`config.mk`:
```
export PLATFORM = ihp-sg13g2
export DESIGN_NAME = mem_port_arbiter
export DESIGN_NICKNAME = d
export VERILOG_FILES = /design/src/rtl/mem_port_arbiter.sv
export SDC_FILE = /design/constraint.sdc
export NUM_CORES = 1
export LEC_CHECK = 0
export BUFFER_PORTS_ARGS = -buffer_cell sg13g2_buf_2
export CORE_AREA = 25 25 145 148
export CTS_CLUSTER_DIAMETER = 60
export DETAILED_ROUTE_END_ITERATION = 8
export DIE_AREA = 0 0 170 173
export PLACE_DENSITY = 0.74
export SLEW_MARGIN = 20
export SYNTH_ARGS = -nofsm -noshare
export SYNTH_HDL_FRONTEND = slang
export SYNTH_SLANG_ARGS = --single-unit
```
`constraint.sdc`:
```
create_clock -name clk_i -period 2.1 [get_ports clk_i]
set_input_delay 0.105 -clock clk_i [delete_from_list [all_inputs] [get_ports clk_i]]
set_output_delay 0.105 -clock clk_i [all_outputs]
set_load 0.01 [all_outputs]
```
`src/rtl/mem_port_arbiter.sv`:
```
// Shares one external bus port between the instruction-fetch (I) and load/store (D) masters,
// using a registered grant FSM with round-robin tie-break. Define ARB_TIMEOUT_EN to add the grant timeout.
module mem_port_arbiter #(
  parameter int unsigned TIMEOUT_CYCLES = 255,
  parameter int unsigned TMR_W          = 8
) (
  input  logic        clk_i,
  input  logic        reset_i,
  input  logic [63:0] iadr_i,
  input  logic [1:0]  isiz_i,
  output logic        iack_o,
  output logic [31:0] idat_o,
  output logic        ierr_o,
  input  logic [63:0] dadr_i,
  input  logic [1:0]  dsiz_i,
  input  logic        dwe_i,
  input  logic [63:0] ddat_i,
  output logic        dack_o,
  output logic [63:0] ddat_o,
  output logic        derr_o,
  output logic [63:0] madr_o,
  output logic [1:0]  msiz_o,
  output logic        mwe_o,
  output logic [63:0] mdat_o,
  input  logic        mack_i,
  input  logic [63:0] mdat_i,
  output logic [1:0]  owner_o
);

  localparam logic [1:0] ST_IDLE  = 2'b00;
  localparam logic [1:0] ST_OWN_I = 2'b01;
  localparam logic [1:0] ST_OWN_D = 2'b10;

  localparam logic LAST_I = 1'b0;
  localparam logic LAST_D = 1'b1;

  logic [1:0] r_state;
  logic [1:0] w_state_nxt;
  logic       r_last;
  logic       w_last_nxt;

  logic w_ireq;
  logic w_dreq;
  logic w_own_i;
  logic w_own_d;
  logic w_owned;
  logic w_own_req;
  logic w_withdraw;
  logic w_done;
  logic w_expire;

  assign w_ireq     = (isiz_i != 2'b00);
  assign w_dreq     = (dsiz_i != 2'b00);
  assign w_own_i    = (r_state == ST_OWN_I);
  assign w_own_d    = (r_state == ST_OWN_D);
  assign w_owned    = w_own_i | w_own_d;
  assign w_own_req  = w_own_i ? w_ireq : w_dreq;
  // Withdrawal beats both ack and timeout: the owner no longer wants the transfer.
  assign w_withdraw = w_owned & ~w_own_req;
  assign w_done     = w_owned & ~w_withdraw & mack_i;

`ifdef ARB_TIMEOUT_EN
  logic [TMR_W-1:0] r_tmr;

  always_ff @(posedge clk_i) begin
    if (reset_i) begin
      r_tmr <= '0;
    end else if (r_state == ST_IDLE) begin
      r_tmr <= '0;
    end else if (!mack_i) begin
      r_tmr <= r_tmr + TMR_W'(1);
    end
  end

  // An ack arriving in the expiry cycle wins, so expiry requires mack_i low.
  assign w_expire = w_owned & ~w_withdraw & ~mack_i &
                    (r_tmr == TMR_W'(TIMEOUT_CYCLES));
`else
  assign w_expire = 1'b0;
`endif

  always_comb begin
    w_state_nxt = r_state;
    w_last_nxt  = r_last;
    case (r_state)
      ST_IDLE: begin
        if (w_ireq && w_dreq) begin
          w_state_nxt = (r_last == LAST_D) ? ST_OWN_I : ST_OWN_D;
        end else if (w_ireq) begin
          w_state_nxt = ST_OWN_I;
        end else if (w_dreq) begin
          w_state_nxt = ST_OWN_D;
        end
      end
      ST_OWN_I: begin
        if (w_withdraw) begin
          w_state_nxt = ST_IDLE;
        end else if (w_done || w_expire) begin
          w_state_nxt = ST_IDLE;
          w_last_nxt  = LAST_I;
        end
      end
      ST_OWN_D: begin
        if (w_withdraw) begin
          w_state_nxt = ST_IDLE;
        end else if (w_done || w_expire) begin
          w_state_nxt = ST_IDLE;
          w_last_nxt  = LAST_D;
        end
      end
      default: begin
        w_state_nxt = ST_IDLE;
      end
    endcase
  end

  always_ff @(posedge clk_i) begin
    if (reset_i) begin
      r_state <= ST_IDLE;
      r_last  <= LAST_D;
    end else begin
      r_state <= w_state_nxt;
      r_last  <= w_last_nxt;
    end
  end

  always_comb begin
    madr_o = '0;
    msiz_o = 2'b00;
    mwe_o  = 1'b0;
    mdat_o = '0;
    iack_o = 1'b0;
    dack_o = 1'b0;
    ierr_o = 1'b0;
    derr_o = 1'b0;
    case (r_state)
      ST_OWN_I: begin
        madr_o = iadr_i;
        msiz_o = isiz_i;
        iack_o = w_done;
        ierr_o = w_expire;
      end
      ST_OWN_D: begin
        madr_o = dadr_i;
        msiz_o = dsiz_i;
        mwe_o  = dwe_i;
        mdat_o = ddat_i;
        dack_o = w_done;
        derr_o = w_expire;
      end
      default: begin
      end
    endcase
  end

  assign idat_o  = mdat_i[31:0];
  assign ddat_o  = mdat_i;
  assign owner_o = r_state;

endmodule

```
# [After elaboration in Yosys (flattened, before gate mapping)]
# Index checks and enable logic that the tools add are counted.
# W data, S select, Z words.
[word_totals] output_inout_bits=233 inputBits=264 reg_bits=3 wordCells=43
[op_classes] mux=19 eq_ne=8 n_bitwise=6 n_reduce_logical=8
[ops] op="$pmux W64 S2" count=1
[ops] op="$mux W64" count=1
[ops] op="$mux W2" count=6
[ops] op="$mux W1" count=8
[ops] op="$pmux W2 S2" count=2
[ops] op="$reduce_bool A2 Y1" count=3
[ops] op="$reduce_and A5 Y1" count=1
[ops] op="$ne A2 B1 Y1 const B" count=2
[ops] op="$ne A2 B2 Y1 const B" count=2
[ops] op="$ne A4 B4 Y1 const B" count=1
[ops] op="$and A1 B1 Y1" count=3
[ops] op="$ne A3 B1 Y1 const B" count=1
[ops] op="$eq A2 B1 Y1 const B" count=1
[ops] op="$eq A2 B2 Y1 const B" count=1
[ops] op="$logic_not A2 Y1" count=1
[ops] op="$not A1 Y1" count=2
[ops] op="$pmux W1 S2" count=1
[ops] op="$reduce_and A2 Y1" count=1
[ops] op="$reduce_or A2 Y1" count=1
[ops] op="$logic_and A1 B1 Y1" count=1
[ops] op="$or A1 B1 Y1" count=1

# [Logic depth before layout (Yosys ltp)]
[depth] ltp_word=10 mapped_depth=6 depth_no_buf=3

# [Least setup slack after synthesis]
# OpenSTA, ideal clock, no wires.
[synth_path] kind="register to output" start="register r_state[1] (netlist: owner_o[1])" end="output port madr_o[39]" arrival_time_ps=733 path_stages_with_launch=7 required_time_ps=1995 slack_ps=1262 path_buffers=3 cell_sequence="dfrbpq_1 nor2b_2 buf_4 buf_16 buf_8 a22oi_1 inv_1"
[synth_via] elab_chain_cells=2 elab_cells_between_ends=3 cone_classes="eq/ne: 2; mux: 1"
[synth_rtl] item="start, declared" line="37" rtl="logic [1:0] r_state;"
[synth_rtl] item="start signal, assigned" line="122" rtl="r_state <= w_state_nxt;"
[synth_rtl] item="$eq A2 B2 Y1 or $eq A2 B1 Y1 (tied branches)" line="136" rtl="case (r_state)"
[synth_rtl] item="$pmux W64 S2 (*)" line="136"
[synth_rtl] item="end, declared" line="21" rtl="output logic [63:0] madr_o,"
# Mark *: on every way between the ends. The rest lies on a longest branch, timed or not.

# [Worst setup path after layout]
[layout_path] start="register r_state[0] (netlist: owner_o[0])" end="output port madr_o[51]"
# The elaborated chain is that of the path after synthesis.

==> metrics.yaml <==
cellPowerDensity_nw_per_um2: 114
placed_area_um2: 5340
syn-cell-area_um2: 3160
intPower_mw: 0.375
core_area_um2: 14500
startpoint_type: "flop"
seq_power_share_pct: 13.6
postCtsSetupRepairBufs: 0
wirelength_mm: 20.6
cts_max_path_buffers: 2
die_h_um: 173
numCtsBuffers: 3
postLayoutCoreUtil_pct: 37.3
synth_common_cells: "buf_1 (98), inv_1 (69), and2_1 (68)"
worstSetupPathType: "flop to primary output"
r2r_start: "owner_o[0]"
clk_latency_ps: 160
synthCells: 343
worst-path-max-fanout: 8
std_cell_rows: 32
tritoncts: "done"
slowest_stage: "dfrbpq_1"
p_total_mw: 0.617
cts_root_buf: "buf_4"
wl_metal3_mm: 10.3
stdcell_count: 601
hpwl_mm: 19.0
fmax_ghz: 0.676
maxCapViolations: 0
fin_ws_ps: 620
finalCritPeriodShare_pct: 70.5
synth.area.top_cells: "a22oi_1 (23%), buf_1 (23%), and2_1 (20%)"
worst_pin_slew_ps: 185
critical_path.max_stage_delay_ps: 240
status: "finished clean"
ys_ff_latch: 3
drive_above_1_share_pct: 56.6
grt_usage_pct: 8.79
via_per_inst: 4.84
pwr-share-comb_pct: 74.0
final_cell_area_um2: 5390
rsz0062_at_grt: "no"
vias: 2906
switching_share_pct: 39.1
wire_per_inst_um: 34.3
dr.pass1.iters: 4
wl_metal2_mm: 9.69
synth_ff_type: "dfrbpq_1"
die_w_um: 170
finalCriticalPeriod_ps: 1480
finalHoldViolations: 0
hold_path.class: "primary input to flop"
hold_ws_ps: 89.7
cts_hold_buf: 0
tns_ps: 0
drv_slew: 0
cts.clk_slew.worst_paths_ps: 30
gp_congestion: 0.655
drv_fanout: 0
diodes: 0
drc: 0
cts_resized: 0
ys_types: 21
crit_top_cell: "buf_1"
dieArea_um2: 29400
metal4RoutedLength_um: 627
ir_drop_mv: 2.99
start_util_pct: 21.8
skew_ps: 2.72
holdCritStartpoint: "reset_i"
h-tree-depth: 1
ys_seq_area_share_pct: 4.66
detail_route.iter0.violations: 148
first_global_vias: 3071
synth_top_area_share_pct: 22.7
cp-end-kind: "primary output"
antenna_left: 0
required_ps: 2000
tapCellCount: 0
grt_max_degree: 9
path_cells: "nor2b_2 > buf_1 > buf_1 > buf_1 > a22oi_1 > inv_1 > buf_2"
portBuffers: 334
grt.overflow.total: 0
fin_nets: 866
worstPathArrival_ps: 1380
grt_antenna_before_repair: 0
grt_pass1_wl_mm: 27.2
syn_area_per_cell_um2: 9.20
ys_warn_count: 1
p_switching_mw: 0.241
synth_top_area_cell: "a22oi_1"
clock-sinks: 3
yosysMostFrequentCell: "buf_1"
dp_slack_ps: 712
io_pins: 497
relSlewSlack_pct: 92.6
finalSetupViolCount: 0
areaGrowthSynthToFinish_pct: 70.8
power_leakage_nw: 599
crit_start: "owner_o[0]"
placed_cells: 597
highest_layer: "Metal4"
p_clk_share_pct: 12.4
registers in the layout (all words and copies together), names as in the netlist:
register and count:
owner_o 2, r_last 1
worst max-delay path: cells and delay by family, from the launching register on:
kind                   cells  cell delay (ps)
AND/OR/NAND/NOR            1              210
AO/OA/AOI/OAI              1              120
buffers and inverters      5              640
flip-flops                 1              240
power by group through the flow:
stage	clock, mW	sequential [mW]	combinational (mW)
after floorplan	0	0.0846	0.269
after global placement	0	0.0844	0.457
after detailed placement	0	0.0847	0.460
after CTS	0.0772	0.0841	0.462
after global routing	0.0834	0.0847	0.502
final	0.0762	0.0841	0.456
cells in the final DEF, fill, tap and decap left out:
master and count:
buf_2 335, a22oi_1 66, buf_4 3, nand2b_1 1, buf_1 36, and2_1 68, inv_1 70, tielo 2
nand3_1 2, tiehi 3, a21o_1 1, nor4_1 2, dfrbpq_1 3, nor2_1 2, nor3_1 1, or2_1 1
nor2b_2 2, nand2_1 1, o21ai_1 2
logic make-up (layout without fill, tap and decap cells):
kind of cell    after synthesis  count (layout)  share of synthesized area (%)
buf+inv                     189             444                           48.0
simple gates                 80              80                           23.2
compound gates               69              69                           23.7
flops                         3               3                           4.66
other cells                   2               5                          0.460
final cells by class:
class,instances,area [um^2]
clock buffers,3,43.5
multi-input cells,149,1480
inverters,69,376
flip-flops and latches,3,147
tie cells,5,36.3
repair buffers,371,3300
clock inverters,1,5.44
fillers,1004,9070
worst paths after layout:
path                end  slack [ps]  depth (start not counted)
max          madr_o[51]         620                          7
min          owner_o[0]          90                          2
max reg2reg      r_last        1370                          3
min reg2reg      r_last         330                          1
routing by layer:
layer   vias to the layer above  global-route usage, %
Metal1                     1496                      -
Metal2                     1322                   19.1
Metal3                       88                   15.7
Metal4                        0                  0.689
Metal5                        -                      0
No activity file was read; power rests on OpenSTA's default activity.
